==> config.mk <==
export PLATFORM = asap7
export DESIGN_NAME = vga_timing_gen
export DESIGN_NICKNAME = d
export VERILOG_FILES = /design/src/rtl/vga_timing_pkg.sv /design/src/rtl/vga_axis_counter.sv /design/src/rtl/vga_timing_gen.sv
export SDC_FILE = /design/constraint.sdc
export NUM_CORES = 1
export LEC_CHECK = 0
export BUFFER_PORTS_ARGS = -buffer_cell BUFx2_ASAP7_75t_R
export CAP_MARGIN = 40
export CORE_MARGIN = 1
export CORE_UTILIZATION = 25
export CORNER = TC
export DETAILED_ROUTE_END_ITERATION = 8
export SETUP_SLACK_MARGIN = 40.0
export SLEW_MARGIN = 5
export SYNTH_ARGS = -nofsm -noshare
export SYNTH_HDL_FRONTEND = slang
export SYNTH_SLANG_ARGS = --single-unit
==> constraint.sdc <==
# times in ps, capacitances in fF
create_clock -name clk -period 380 [get_ports clk]
set_clock_uncertainty 20 [all_clocks]
set_input_delay 114 -clock clk [delete_from_list [all_inputs] [get_ports clk]]
set_output_delay 114 -clock clk [all_outputs]
set_load 1 [all_outputs]
==> src/rtl/vga_timing_pkg.sv <==
// Shared raster timing definitions for the VGA timing generator.
// Holds the default 640x480@60 constants, their derived totals, the
// per-axis phase encoding and a helper that maps a phase to a sync level.
package vga_timing_pkg;

    localparam int unsigned POS_W = 10;
    localparam int unsigned FC_W  = 8;

    localparam int unsigned DEF_H_ACTIVE = 640;
    localparam int unsigned DEF_H_FRONT  = 16;
    localparam int unsigned DEF_H_SYNC   = 96;
    localparam int unsigned DEF_H_BACK   = 48;
    localparam int unsigned DEF_V_ACTIVE = 480;
    localparam int unsigned DEF_V_FRONT  = 10;
    localparam int unsigned DEF_V_SYNC   = 2;
    localparam int unsigned DEF_V_BACK   = 33;

    localparam int unsigned DEF_H_TOTAL = DEF_H_ACTIVE + DEF_H_FRONT + DEF_H_SYNC + DEF_H_BACK;
    localparam int unsigned DEF_V_TOTAL = DEF_V_ACTIVE + DEF_V_FRONT + DEF_V_SYNC + DEF_V_BACK;

    // Phase of one raster axis, in scan order.
    typedef enum logic [1:0] {
        PH_ACT  = 2'd0,
        PH_FP   = 2'd1,
        PH_SYNC = 2'd2,
        PH_BP   = 2'd3
    } phase_e;

    // Sync pin level for a given phase: active level only inside the pulse.
    function automatic logic sync_level(input phase_e ph, input logic active);
        return (ph == PH_SYNC) ? active : ~active;
    endfunction

endpackage

==> src/rtl/vga_axis_counter.sv <==
// One raster axis: position counter plus phase FSM (ACT -> FP -> SYNC -> BP).
// Ports:
//   clk, rst_n  - clock, async active-low reset (resets to the last position)
//   inc         - advance one position this cycle
//   force_last  - jump to the last position (overrides inc)
//   pos         - current position, registered
//   phase_c     - phase that will hold after this edge (next-state view)
//   wrap_c      - this cycle's advance wraps TOTAL-1 -> 0
module vga_axis_counter
    import vga_timing_pkg::*;
#(
    parameter int unsigned ACTIVE = DEF_H_ACTIVE,
    parameter int unsigned FRONT  = DEF_H_FRONT,
    parameter int unsigned SYNC   = DEF_H_SYNC,
    parameter int unsigned BACK   = DEF_H_BACK
) (
    input  logic             clk,
    input  logic             rst_n,
    input  logic             inc,
    input  logic             force_last,
    output logic [POS_W-1:0] pos,
    output phase_e           phase_c,
    output logic             wrap_c
);

    localparam int unsigned TOTAL = ACTIVE + FRONT + SYNC + BACK;

    // Last position of each phase; the phase changes on the advance after it.
    localparam logic [POS_W-1:0] END_ACT  = POS_W'(ACTIVE - 1);
    localparam logic [POS_W-1:0] END_FP   = POS_W'(ACTIVE + FRONT - 1);
    localparam logic [POS_W-1:0] END_SYNC = POS_W'(ACTIVE + FRONT + SYNC - 1);
    localparam logic [POS_W-1:0] LAST     = POS_W'(TOTAL - 1);

    logic [POS_W-1:0] pos_q, pos_d;
    phase_e           phase_q, phase_d;

    // State register
    always_ff @(posedge clk or negedge rst_n) begin
        if (!rst_n) begin
            pos_q   <= LAST;
            phase_q <= PH_BP;
        end else begin
            pos_q   <= pos_d;
            phase_q <= phase_d;
        end
    end

    // Next position and phase
    always_comb begin
        pos_d   = pos_q;
        phase_d = phase_q;
        wrap_c  = 1'b0;
        if (force_last) begin
            pos_d   = LAST;
            phase_d = PH_BP;
        end else if (inc) begin
            if (pos_q == LAST) begin
                pos_d  = '0;
                wrap_c = 1'b1;
            end else begin
                pos_d = pos_q + POS_W'(1);
            end
            case (phase_q)
                PH_ACT:  if (pos_q == END_ACT)  phase_d = PH_FP;
                PH_FP:   if (pos_q == END_FP)   phase_d = PH_SYNC;
                PH_SYNC: if (pos_q == END_SYNC) phase_d = PH_BP;
                PH_BP:   if (pos_q == LAST)     phase_d = PH_ACT;
                default: phase_d = PH_BP;
            endcase
        end
    end

    assign pos     = pos_q;
    assign phase_c = phase_d;

endmodule

==> src/rtl/vga_timing_gen.sv <==
// VGA raster timing generator: hsync/vsync, active-video flag, pixel
// coordinates, line/frame start strobes and a wrapping frame counter.
// All outputs are registered; sync and display_on are derived from the
// next-state phases so they line up with hpos/vpos in the same cycle.
// Optional build macro VGA_TIMING_RESYNC_EN adds a 'resync' input that
// jumps back to the reset position on the next edge (frame_count kept).
// Ports:
//   clk, rst_n   - pixel clock, async active-low reset
//   ena          - pixel tick; state advances only when high
//   resync       - (VGA_TIMING_RESYNC_EN only) return to reset position
//   hpos, vpos   - current column / line
//   hsync, vsync - sync outputs, polarity set by SYNC_ACTIVE
//   display_on   - inside the visible area
//   line_start   - one-cycle pulse when hpos becomes 0
//   frame_start  - one-cycle pulse when (hpos,vpos) becomes (0,0)
//   frame_count  - frames started since reset, wraps at 255
module vga_timing_gen
    import vga_timing_pkg::*;
#(
    parameter int unsigned H_ACTIVE    = DEF_H_ACTIVE,
    parameter int unsigned H_FRONT     = DEF_H_FRONT,
    parameter int unsigned H_SYNC      = DEF_H_SYNC,
    parameter int unsigned H_BACK      = DEF_H_BACK,
    parameter int unsigned V_ACTIVE    = DEF_V_ACTIVE,
    parameter int unsigned V_FRONT     = DEF_V_FRONT,
    parameter int unsigned V_SYNC      = DEF_V_SYNC,
    parameter int unsigned V_BACK      = DEF_V_BACK,
    parameter logic        SYNC_ACTIVE = 1'b0
) (
    input  logic             clk,
    input  logic             rst_n,
    input  logic             ena,
`ifdef VGA_TIMING_RESYNC_EN
    input  logic             resync,
`endif
    output logic [POS_W-1:0] hpos,
    output logic [POS_W-1:0] vpos,
    output logic             hsync,
    output logic             vsync,
    output logic             display_on,
    output logic             line_start,
    output logic             frame_start,
    output logic [FC_W-1:0]  frame_count
);

    logic   resync_c;
    logic   h_wrap_c, v_wrap_c, v_inc_c;
    phase_e h_phase_c, v_phase_c;

`ifdef VGA_TIMING_RESYNC_EN
    assign resync_c = resync;
`else
    assign resync_c = 1'b0;
`endif

    // Vertical axis steps only on the tick that wraps the line.
    assign v_inc_c = ena & h_wrap_c;

    vga_axis_counter #(
        .ACTIVE (H_ACTIVE),
        .FRONT  (H_FRONT),
        .SYNC   (H_SYNC),
        .BACK   (H_BACK)
    ) u_h_axis (
        .clk        (clk),
        .rst_n      (rst_n),
        .inc        (ena),
        .force_last (resync_c),
        .pos        (hpos),
        .phase_c    (h_phase_c),
        .wrap_c     (h_wrap_c)
    );

    vga_axis_counter #(
        .ACTIVE (V_ACTIVE),
        .FRONT  (V_FRONT),
        .SYNC   (V_SYNC),
        .BACK   (V_BACK)
    ) u_v_axis (
        .clk        (clk),
        .rst_n      (rst_n),
        .inc        (v_inc_c),
        .force_last (resync_c),
        .pos        (vpos),
        .phase_c    (v_phase_c),
        .wrap_c     (v_wrap_c)
    );

    logic            hsync_q, hsync_d;
    logic            vsync_q, vsync_d;
    logic            display_on_q, display_on_d;
    logic            line_start_q, line_start_d;
    logic            frame_start_q, frame_start_d;
    logic [FC_W-1:0] frame_count_q, frame_count_d;

    // Output registers
    always_ff @(posedge clk or negedge rst_n) begin
        if (!rst_n) begin
            hsync_q       <= ~SYNC_ACTIVE;
            vsync_q       <= ~SYNC_ACTIVE;
            display_on_q  <= 1'b0;
            line_start_q  <= 1'b0;
            frame_start_q <= 1'b0;
            frame_count_q <= '0;
        end else begin
            hsync_q       <= hsync_d;
            vsync_q       <= vsync_d;
            display_on_q  <= display_on_d;
            line_start_q  <= line_start_d;
            frame_start_q <= frame_start_d;
            frame_count_q <= frame_count_d;
        end
    end

    // Next output values; wraps are already gated by ena and suppressed by resync.
    always_comb begin
        hsync_d       = sync_level(h_phase_c, SYNC_ACTIVE);
        vsync_d       = sync_level(v_phase_c, SYNC_ACTIVE);
        display_on_d  = (h_phase_c == PH_ACT) && (v_phase_c == PH_ACT);
        line_start_d  = h_wrap_c;
        frame_start_d = h_wrap_c & v_wrap_c;
        frame_count_d = frame_count_q + FC_W'(frame_start_d);
    end

    assign hsync       = hsync_q;
    assign vsync       = vsync_q;
    assign display_on  = display_on_q;
    assign line_start  = line_start_q;
    assign frame_start = frame_start_q;
    assign frame_count = frame_count_q;

endmodule
### Word-level counts from Yosys, hierarchy flattened

Index checks and enable logic that the tools add are counted.

* eq/ne operators: 16
* reductions and logical operators: 5
* bitwise logic cells: 2
* add/sub/neg operators: 3
* mux-type cells: 20

Operator list (number)
* $eq A10 B10 Y1 const B: 5
* $eq A10 B9 Y1 const B: 3
* $add A10 B1 Y10 const B: 2
* $mux W10: 2
* $mux W2: 10
* $pmux W2 S4: 2
* $eq A2 B2 Y1 const B: 6
* $add A8 B1 Y8: 1
* $logic_not A2 Y1: 4
* $mux W1: 6
* $eq A2 B1 Y1 const B: 2
* $and A1 B1 Y1: 2
* $logic_and A1 B1 Y1: 1

* bits of input ports: 3
* output and inout port bits: 33
* flip-flop bits (word level): 37

### Depth between registers and ports, before layout

Gate-level depths: netlist of run 1.

* depth in word-level cells: 7
* gate-level depth with buffers: 8
* mapped depth without buffers: 7

### Hierarchy

Synthesis of run 1 repeated with hierarchy kept, for this count alone.

* cell total of the unflattened synthesis: 226
* area total of the unflattened synthesis: 30.822 um2

Modules (own cells, without submodules)
* vga_axis_counter at u_v_axis: area each 11.562 um2, times used 1, cells each 87
* vga_axis_counter at u_h_axis: area each 10.716 um2, times used 1, cells each 83
* vga_timing_gen: area each 8.544 um2, times used 1, cells each 56

### Least setup slack after synthesis of run 1

OpenSTA, ideal clock, no wires.

* kind: input-to-reg
* start: in ena
* end: reg frame_count_q[7] (netlist: frame_count[7])
* arrival time: 288.6 ps
* slack: 46.7 ps
* cell stages on the path: 7
* setup time: 24.6 ps
* path through: INVx1 > OR2x2 > OR2x2 > OR2x2 > BUFx6f > OR4x1 > XNOR2x1

* longest elaborated chain between the ends: 5

RTL lines
* start: declaration: RTL line vga_timing_gen.sv:32 `input logic ena,`
* $mux W1: RTL line vga_axis_counter.sv:56 `end else if (inc) begin`
* $and A1 B1 Y1: RTL line vga_timing_gen.sv:57 `assign v_inc_c = ena & h_wrap_c;`
* $mux W1: RTL line vga_axis_counter.sv:56
* $and A1 B1 Y1 (*): RTL line vga_timing_gen.sv:121 `frame_start_d = h_wrap_c & v_wrap_c;`
* $add A8 B1 Y8 (*): RTL line vga_timing_gen.sv:122 `frame_count_d = frame_count_q + FC_W'(frame_start_d);`
* via frame_count_d[7]: RTL line vga_timing_gen.sv:94 `logic [FC_W-1:0] frame_count_q, frame_count_d;`
* end signal: assignment: RTL line vga_timing_gen.sv:111 `frame_count_q <= frame_count_d;`
* end: declaration: RTL line vga_timing_gen.sv:94

The timed path passes the listed nets; every way through them passes the cells marked *.
A chain may end at the register's enable or synchronous reset.

### Final worst setup path of run 1

* start: reg u_v_axis.pos_q[4] (netlist: u_v_axis.pos[4])
* end: reg frame_count_q[3] (netlist: frame_count[3])

* longest elaborated chain between the ends: 5

RTL lines
* start: declaration: RTL line vga_axis_counter.sv:34 `logic [POS_W-1:0] pos_q, pos_d;`
* start signal: assignment: RTL line vga_axis_counter.sv:43 `pos_q <= pos_d;`
* $eq A10 B10 Y1: RTL line vga_axis_counter.sv:57 `if (pos_q == LAST) begin`
* $mux W1: RTL line vga_axis_counter.sv:57
* $mux W1: RTL line vga_axis_counter.sv:56
* $and A1 B1 Y1: RTL line vga_timing_gen.sv:121
* $add A8 B1 Y8: RTL line vga_timing_gen.sv:122
* via frame_count_d[3]: RTL line vga_timing_gen.sv:94

The timed path passes the listed nets, and every way through them passes these cells.

==> results of run 1 <==
worst min-delay path, stage by stage, from the launching register on:
cell         delay (ps)
DFFASRHQNx1          58
INVx1                16
XNOR2x1              10
per-layer routing:
metal | GRT usage [%] | vias to the layer above | part of all wire [%]
M5 | 0.866 | 0 | 2.1
M2 | 9.74 | 1081 | 44
M4 | 1.48 | 22 | 5.4
M3 | 8.63 | 77 | 49
M7 | 0 | - | 0
M1 | - | 759 | -
M6 | 0 | 0 | 0
power breakdown:
group          internal, µW  leakage (µW)  total, µW  switching (µW)
clock                  36.6       0.00106       77.0            40.3
sequential              120       0.00646        136            15.8
combinational          66.0        0.0167        121            54.5
total                   223        0.0242        333             111
synthesized netlist by cell type (all sizes together):
cell type / count
OA21: 3
OR4: 14
INV: 43
TIEHI: 1
AND3: 2
OR2: 10
AND4: 1
OAI21: 9
NAND2: 7
AO21: 6
AND2: 8
NOR2: 2
DFFASRHQN: 37
OR3: 12
BUF: 5
XNOR2: 19
NOR3: 2
OA211: 2
OR5: 8
through the flow:
stage                     total power, µW  worst slack [ps]  instances
after global routing                  348              37.3        363
after CTS                             329              40.3        357
after detailed placement              245              13.5        343
after floorplan                       209              46.7        227
final                                 333              40.5        363
after global placement                244              15.9        343
registers in the layout, indices dropped and copies added, names as in the netlist:
register / count
u_h_axis.phase_q: 2
hsync: 1
u_h_axis.pos: 10
display_on: 1
line_start: 1
vsync: 1
frame_start: 1
u_v_axis.phase_q: 2
u_v_axis.pos: 10
frame_count: 8
worst paths after layout:
path	from	endpoint	slack [ps]
worst max-delay path	u_v_axis.pos[4]	frame_count[3]	40
worst min-delay path	frame_count[7]	frame_count[7]	43
worst max register to register	u_v_axis.pos[4]	frame_count[3]	40
worst min register to register	frame_count[7]	frame_count[7]	43
max in group asynchronous	rst_n	frame_count[0]	192
min in group asynchronous	rst_n	u_v_axis.pos[5]	60
layout make-up:
cell class,count,area share [%]
clock buffers,7,2.09
inverters,43,5.25
repair buffers,55,11.7
clock inverters,1,0.237
well taps,78,6.16
multi-input cells,105,32.2
tie cells,37,4.39
flip-flops and latches,37,38.0
repair_timing:
item | CTS | global route
hold buffers | 0 | 0
setup endpoints to repair | 6 | 4
gates resized for setup | 1 | 1
pin swaps | 1 | 3
setup buffers | 6 | 6
logic make-up after synthesis:
| group | Yosys count |
|---|---|
| and+or+nand+nor | 66 |
| other | 1 |
| DFF | 37 |
| xor gates and xnor gates | 19 |
| AOI/OAI and AO/OA | 20 |
| buffers and inverters | 48 |
==> key figures, run 1 <==
GRT
  • First-pass GRT wire length: 892 µm
  • Largest net degree at the start of global routing: 30
  • Vias in the first global route: 1938
  • GRT Overall Usage: 4.25%
  • GRT overflow: 0

Critical path
  • Worst path arrival time: 358 ps
  • Cell Chain, Critical Path: NAND2x2 -> OR5x1 -> OR4x1 -> OR2x6 -> OR4x2 -> XNOR2x2
  • Crit path kind: flop to flop
  • Max FO, Critical Path: 11
  • WP buf/inv: 0
  • Crit end category: flop
  • Critical path depth: 6
  • Critical path required time: 398 ps
  • Reg2Reg Depth: 6
  • Largest delay contributor family on the critical path: simple AND/OR/NAND/NOR gates
  • CP Launch Type: flop
  • CP peak stage delay: 75 ps
  • Worst path slowest cell: DFFASRHQNx1

Synth
  • Xor and xnor area share after synthesis: 11.0%
  • Ranking of synthesized cells by area: DFFASRHQNx1 (50%), XNOR2x2 (8.5%), INVx1 (6.0%)
  • Syn_area_per_cell: 0.148 µm²
  • Seq/Total Area, Yosys: 49.7%
  • Cell taking the most area after synthesis: DFFASRHQNx1
  • Synthesized-area fraction occupied by adder cells: 0%
  • Netlist cell types: 26
  • Main combinational cell family by area after synthesis: simple AND/OR/NAND/NOR gates
  • Number of synthesized register bits: 37
  • Post-synthesis compound-gate area fraction: 7.49%
  • Post-synth top area share: 49.7%
  • Syn Inst Count: 191
  • Synth warn: 1
  • Simple-gate share of the synthesized area: 23.0%
  • Mapped cell area: 28.2 µm²

Cells and area
  • Multi-input gate area: 11.9 µm²
  • Final core occ: 33.1%
  • NumNets Final: 287
  • Highest-count cells in the layout ignoring fill and taps: BUFx2 (40), INVx1 (39), DFFASRHQNx1 (37), TIEHIx1 (37), BUFx3 (20)
  • Finished Cell Area: 36.9 µm²
  • Fillers: 563
  • FF+latch area: 14.0 µm²
  • Area delta synth->final: 30.7%
  • Share of layout cells above drive strength 1: 38.6%
  • Antenna fix cells: 0
  • Commonest non-fill, non-tap cell in the layout: BUFx2

Floorplan
  • Die ar.: 159 µm²
  • Row Count: 39
  • Horiz. Die Dim: 12.6 µm
  • Starting density of the core: 25.3%
  • Die height: 12.6 µm
  • I/O Pins: 36
  • Core Area: 111 µm²

Route
  • Mean number of vias per cell: 5.34
  • WL M3: 260 µm
  • Vias: 1939
  • Avg WL per Cell: 1.48 µm
  • Routed M4 length: 29 µm
  • DRT iter0 DRCs: 7
  • Final WL: 536 µm
  • 1st-pass router iterations: 2
  • M2 wire length: 236 µm
  • Routed Antenna Nets: 0
  • Drc violations: 0

Timing
  • Pin slew with the least headroom to its limit: 157 ps
  • Slew Viols, Final: 0
  • Tmin final: 340 ps
  • Fin crit share: 89.4%
  • Unrepaired setup endpoints after global routing: true
  • Final setup violation count: 0
  • Hold slack: 43.3 ps
  • Final TNS setup: 0 ps
  • Relative slew margins: 50.9%
  • Fmax: 2950 MHz
  • Final hold violation count: 0

Power
  • Pwr per Cell Area: 9030 nW/µm²
  • Peak VDD IR: 1770 µV
  • P_leak: 0.0242 µW

Outcome
  • Result of the run: complete, no violations

Clocking
  • H-tree depth: 2
  • Skew-Pair Late Insertion Delay: 54 ps
  • Root buffer cell: BUFx2
  • CTS tree: done
  • TritonCTS buffer count: 5
  • CTS clk-pin slew, worst paths: 37 ps
  • Clock Sinks: 37
  • CTS Buffer Depth: 2

Placed design
  • PortBufs: 35
  • Cell Area, Placed: 34.8 µm²
  • GP Congestion: 0.543
  • HPWL after detailed placement: 412 µm

Min path
  • Worst hold path type: flop to flop
  • Worst Hold Depth: 2

Flow run
  • Maxcap violations: 0
No activity file was read; power rests on OpenSTA's default activity.
==> inputs of run 2 (changes only) <==
Settings changed: RECOVER_POWER set to 25.
==> key figures, run 2 (synthesis gave the netlist of run 1 again) <==
Placed design
  • Post-place setup slack: 13.5 ps (unchanged)
  • PortBufs: 35 (unchanged)
  • Cell Area, Placed: 34.8 µm² (unchanged)
  • HPWL after detailed placement: 412 µm (unchanged)
  • GP Congestion: 0.543 (unchanged)

Power
  • Peak VDD IR: 1770 µV (about the same)
  • Overall power: 333 µW (-0.20%)
  • Pwr per Cell Area: 9020 nW/µm² (-0.12%)
  • P_leak: 0.0241 µW (-0.28%)

Timing
  • Final TNS setup: 0 ps (unchanged)
  • Unrepaired setup endpoints after global routing: true
  • Hold slack: 43.3 ps (unchanged)
  • Fin crit share: 89.4% (about the same)
  • Pin slew with the least headroom to its limit: 157 ps (+0.00546 ps)
  • Fmax: 2950 MHz (unchanged)
  • Final setup violation count: 0 (unchanged)
  • Relative slew margins: 50.9% (about the same)
  • Worst Slack Setup Final: 40.5 ps (-0.000100 ps)
  • Slew Viols, Final: 0 (unchanged)
  • Final hold violation count: 0 (unchanged)
  • Tmin final: 340 ps (+0.000100 ps)

Cells and area
  • Fillers: 564 (+0.18%)
  • Antenna fix cells: 0 (unchanged)
  • Share of layout cells above drive strength 1: 38.6% (unchanged)
  • Highest-count cells in the layout ignoring fill and taps: BUFx2 (42), INVx1 (39), DFFASRHQNx1 (37), TIEHIx1 (37), BUFx3 (18)
  • NumNets Final: 287 (unchanged)
  • Finished Cell Area: 36.9 µm² (about the same)
  • Area delta synth->final: 30.6% (about the same)
  • Commonest non-fill, non-tap cell in the layout: BUFx2

Route
  • Routed M4 length: 28 µm (-3.4%)
  • Vias: 1942 (+0.15%)
  • Avg WL per Cell: 1.48 µm (+0.19%)
  • WL M3: 261 µm (+0.38%)
  • 1st-pass router iterations: 2 (unchanged)
  • DRT iter0 DRCs: 6 (-1)
  • M2 wire length: 236 µm (unchanged)
  • Drc violations: 0 (unchanged)
  • Mean number of vias per cell: 5.35 (+0.15%)
  • Final WL: 537 µm (+0.19%)
  • Routed Antenna Nets: 0 (unchanged)

Clocking
  • TritonCTS buffer count: 5 (unchanged)
  • Clock Sinks: 37 (unchanged)
  • H-tree depth: 2 (unchanged)
  • Root buffer cell: BUFx2
  • CTS clk-pin slew, worst paths: 37 ps (about the same)
  • Cts hold-fix bufs: 0 (unchanged)
  • CTS tree: done
  • CTS Buffer Depth: 2 (unchanged)
  • Skew-Pair Late Insertion Delay: 54 ps (about the same)

Critical path
  • Worst reg2reg setup slack: 40 ps (about the same)
  • CP Launch Type: flop
  • Largest delay contributor family on the critical path: simple AND/OR/NAND/NOR gates
  • Worst path arrival time: 358 ps (about the same)
  • Crit Reg-Reg Endpoint: frame_count[3]
  • Crit path kind: flop to flop
  • Critical path required time: 398 ps (about the same)
  • Worst path slowest cell: DFFASRHQNx1
  • CP peak stage delay: 75 ps (about the same)
  • WP buf/inv: 0 (unchanged)
  • Worst R2R Start: u_v_axis.pos[4]
  • Max FO, Critical Path: 11 (unchanged)
  • Cell Chain, Critical Path: NAND2x2 -> OR5x1 -> OR4x1 -> OR2x6 -> OR4x2 -> XNOR2x2
  • Crit end category: flop
  • Reg2Reg Depth: 6 (unchanged)

GRT
  • Vias in the first global route: 1938 (unchanged)
  • Largest net degree at the start of global routing: 30 (unchanged)
  • First-pass GRT wire length: 892 µm (unchanged)
  • GRT overflow: 0 (unchanged)
  • GRT Overall Usage: 4.25% (unchanged)

Floorplan
  • Die ar.: 159 µm² (unchanged)
  • I/O Pins: 36 (unchanged)
  • Die height: 12.6 µm (unchanged)
  • Core Area: 111 µm² (unchanged)
  • Row Count: 39 (unchanged)
  • Starting density of the core: 25.3% (unchanged)
  • Horiz. Die Dim: 12.6 µm (unchanged)

Min path
  • Worst Hold Depth: 2 (unchanged)
  • Min-Delay Startpoint: frame_count[7]
  • WHS Endpoint: frame_count[7]
  • Worst hold path type: flop to flop

Outcome
  • Result of the run: complete, no violations

Flow run
  • Maxcap violations: 0 (unchanged)
run 2: per-layer routing:
layer	vias up	global-route usage, %	share of wire [%]
M1	759	-	-
M2	1083	9.74	44
M3	78	8.63	49
M4	22	1.48	5.2
M5	0	0.866	2.0
M6	0	0	0
M7	-	0	0
run 2: how the worst max path moves through the flow:
stage                     from        endpoint  slack, ps  cells after the start
2_1_floorplan              ena  frame_count[7]         47                      7
3_3_place_gp               ena  frame_count[3]         16                      7
3_5_place_dp               ena  frame_count[3]         13                      7
4_1_cts        u_h_axis.pos[7]  frame_count[3]         40                      6
5_1_grt        u_v_axis.pos[4]  frame_count[3]         37                      6
6_report       u_v_axis.pos[4]  frame_count[3]         40                      6
run 2: per-stage QoR:
step | cells | utilization [%]
2_1_floorplan | 227 | -
3_3_place_gp | 343 | 31.2
3_5_place_dp | 343 | 31.2
4_1_cts | 357 | 32.6
5_1_grt | 363 | 33.1
6_report | 363 | 33.1
run 2: power breakdown:
| group | leakage (µW) | internal [µW] | switching [µW] |
|---|---|---|---|
| Sequential | 0.00646 | 120 | 15.7 |
| Combinational | 0.0166 | 65.3 | 54.5 |
| Clock | 0.00106 | 36.6 | 40.3 |
run 2: repair_timing:
action                     CTS  global route
pin swaps                    1             3
setup endpoints to repair    6             4
setup buffers                6             6
gates cloned                 0             0
resized for setup            1             1
run 2: cell type report:
type	count	area (µm²)	share of cell area, %
tap	78	2.27	6.17
timing repair buffer	55	4.27	11.6
clock inverter	1	0.0875	0.237
clock buffer	7	0.773	2.10
multi-input combinational	105	11.9	32.2
tie	37	1.62	4.39
inverter	43	1.94	5.26
sequential	37	14.0	38.0
run 2: worst register-to-register path: stages, from the launching register on:
cell and delay, ps:
DFFASRHQNx1 75, NAND2x2 15, OR5x1 53, OR4x1 46, OR2x6 37, OR4x2 48, XNOR2x2 30
==> inputs of run 3 (changes only) <==
==> constraint.sdc (replaced) <==
# times in ps, capacitances in fF
create_clock -name clk -period 380 [get_ports clk]
set_clock_uncertainty 20 [all_clocks]
set_input_delay 19 -clock clk [delete_from_list [all_inputs] [get_ports clk]]
set_output_delay 19 -clock clk [all_outputs]
set_load 1 [all_outputs]
==> key figures, run 3 (synthesis gave the netlist of run 1 again) <==
Cells and area
  • Fillers: 556 (-1.4%)
  • Share of layout cells above drive strength 1: 38.8% (+0.21 points)
  • Commonest non-fill, non-tap cell in the layout: BUFx2
  • FF+latch area: 14.0 µm² (unchanged)
  • Layout Cells excl Fill: 364 (+0.28%)
  • Area delta synth->final: 30.2%
  • Antenna fix cells: 0 (unchanged)
  • Multi-input gate area: 11.9 µm² (unchanged)
  • NumNets Final: 288 (+0.35%)
  • Highest-count cells in the layout ignoring fill and taps: BUFx2 (46), INVx1 (39), DFFASRHQNx1 (37), TIEHIx1 (37)

Placed design
  • HPWL after detailed placement: 401 µm (-2.8%)
  • GP Congestion: 0.532 (-2.0%)
  • PortBufs: 35 (unchanged)
  • Post-place setup slack: 31.1 ps (+17.6 ps)
  • Number of cells after detailed placement: 342 (-0.29%)

Timing
  • Fin crit share: 87.2% (-2.1 points)
  • Fmax: 3020 MHz (+2.4%)
  • Final hold violation count: 0 (unchanged)
  • Final TNS setup: 0 ps (unchanged)
  • Final setup violation count: 0 (unchanged)
  • Relative slew margins: 66.8% (+16 points)
  • Pin slew with the least headroom to its limit: 106 ps (-50.9 ps)
  • Tmin final: 331 ps (-8.05 ps)
  • Hold slack: 6.20 ps (-37.1 ps)
  • Slew Viols, Final: 0 (unchanged)
  • Worst Slack Setup Final: 48.5 ps (+8.05 ps)
  • Unrepaired setup endpoints after global routing: false

Clocking
  • CTS Buffer Depth: 2 (unchanged)
  • Clock Sinks: 37 (unchanged)
  • CTS clk-pin slew, worst paths: 35 ps (-2 ps)
  • TritonCTS buffer count: 5 (unchanged)
  • H-tree depth: 2 (unchanged)
  • CTS tree: done
  • Root buffer cell: BUFx2
  • Skew-Pair Late Insertion Delay: 55 ps (about the same)

GRT
  • M4 global-route usage: 1.80% (+0.32 points)
  • Vias in the first global route: 1866 (-3.7%)
  • GRT overflow: 0 (unchanged)
  • First-pass GRT wire length: 889 µm (-0.34%)
  • Most Crowded Layer GR: M2
  • Largest net degree at the start of global routing: 22 (-27%)
  • GR Util M2: 10.0% (+0.31 points)
  • GRT Overall Usage: 4.28% (+0.027 points)
  • M3 usage: 8.14% (-0.49 points)

Floorplan
  • Starting density of the core: 25.3% (unchanged)
  • Die ar.: 159 µm² (unchanged)
  • Row Count: 39 (unchanged)
  • Die height: 12.6 µm (unchanged)
  • I/O Pins: 36 (unchanged)
  • Horiz. Die Dim: 12.6 µm (unchanged)
  • Core Area: 111 µm² (unchanged)

Critical path
  • Largest delay contributor family on the critical path: simple AND/OR/NAND/NOR gates
  • Crit path from: u_h_axis.pos[6]
  • Crit path kind: flop to flop
  • Max FO, Critical Path: 4 (-7)
  • Worst path arrival time: 349 ps (-9 ps)
  • CP peak stage delay: 75 ps (about the same)
  • Critical path required time: 397 ps (about the same)
  • WP buf/inv: 2 (+2)
  • Most frequent CP cell: OAI21x1
  • Cell Chain, Critical Path: NAND2x1 -> OR5x1 -> BUFx3 -> OR4x1 -> OAI21x1 -> OAI21x1 -> INVx1 -> OR2x2
  • Worst path slowest cell: DFFASRHQNx1
  • CP Launch Type: flop
  • Crit end category: flop
  • Worst R2R Start: u_h_axis.pos[6]

Route
  • Routed M4 length: 35 µm (+25%)
  • Avg WL per Cell: 1.48 µm (+0.28%)
  • Mean number of vias per cell: 5.37 (+0.44%)
  • WL M3: 257 µm (-1.5%)
  • DRT iter0 DRCs: 29 (+23)
  • Final WL: 540 µm (+0.56%)
  • Routed Antenna Nets: 0 (unchanged)
  • 1st-pass router iterations: 2 (unchanged)
  • M2 wire length: 237 µm (+0.42%)
  • Drc violations: 0 (unchanged)
  • Vias: 1956 (+0.72%)

Power
  • Net Sw Frac: 34.6% (+1.4 points)
  • Comb pwr share: 35.5% (-0.5 points)
  • Sequential power share: 43.2% (+2.4 points)
  • Clock group share of total power: 21.3% (-1.8 points)
  • Psw: 110 µW (-0.48%)
  • Peak VDD IR: 2210 µV (+25%)
  • P_leak: 0.0237 µW (-1.5%)
  • Overall power: 318 µW (-4.5%)
  • Pwr per Cell Area: 8650 nW/µm² (-4.2%)
  • Internal: 208 µW (-6.5%)

Min path
  • Worst hold path type: input pin to flop
  • Min-Delay Startpoint: ena

Flow run
  • Maxcap violations: 0 (unchanged)

Outcome
  • Result of the run: complete, no violations
## run 3: timing repair
action	4_1_cts	5_1_grt
pin swaps	0	1
hold buffers	6	0
endpoints found under the setup margin	2	2
setup buffers	6	2
cloned	0	0
endpoints found under the hold margin	26	0
resized for setup	1	1
## run 3: power groups by stage
stage	Combinational (µW)	Sequential, µW	Clock [µW]
2_1_floorplan	67.3	142	0
3_3_place_gp	102	143	0
3_5_place_dp	102	143	0
4_1_cts	114	137	69.3
5_1_grt	120	139	72.1
6_report	113	137	67.7
## run 3: path summary, 6_finish.rpt
path / endpoint / cells past startpoint / slack [ps]
worst min register to register: frame_count[7] / 2 / 43
min in group asynchronous: u_v_axis.pos[3] / 4 / 6
worst max register to register: vsync / 8 / 49
max in group asynchronous: display_on / 5 / 236
worst min-delay path: display_on / 5 / 6
worst max-delay path: vsync / 8 / 49
## run 3: final cells by class
cell class	count	share of cell area [%]
Timing Repair Buffer	56	11.7
Clock buffer	6	1.55
Sequential cell	37	38.2
Tap cell	78	6.19
Inverter	43	5.28
Tie cell	37	4.40
Clock inverter	2	0.397
Multi-Input combinational cell	105	32.3
## run 3: per-layer routing
metal  up-vias  part of all wire, %
M1         761                    -
M2        1094                   44
M3          78                   48
M4          23                  6.5
M5           0                  1.9
M6           0                    0
M7           -                    0
## run 3: worst register-to-register path, stage delays in order, from the launching register on
cell and delay [ps]:
DFFASRHQNx1 75, NAND2x1 16, OR5x1 55, BUFx3 26, OR4x1 51, OAI21x1 21
OAI21x1 16, INVx1 14, OR2x2 21
## run 3: metrics by stage
step / cell area [µm²] / utilization [%]
floorplan: 29.8 / -
global placement: 34.7 / 31.2
detailed placement: 34.7 / 31.2
CTS: 36.5 / 32.7
global route: 36.8 / 33.0
finish: 36.8 / 33.0
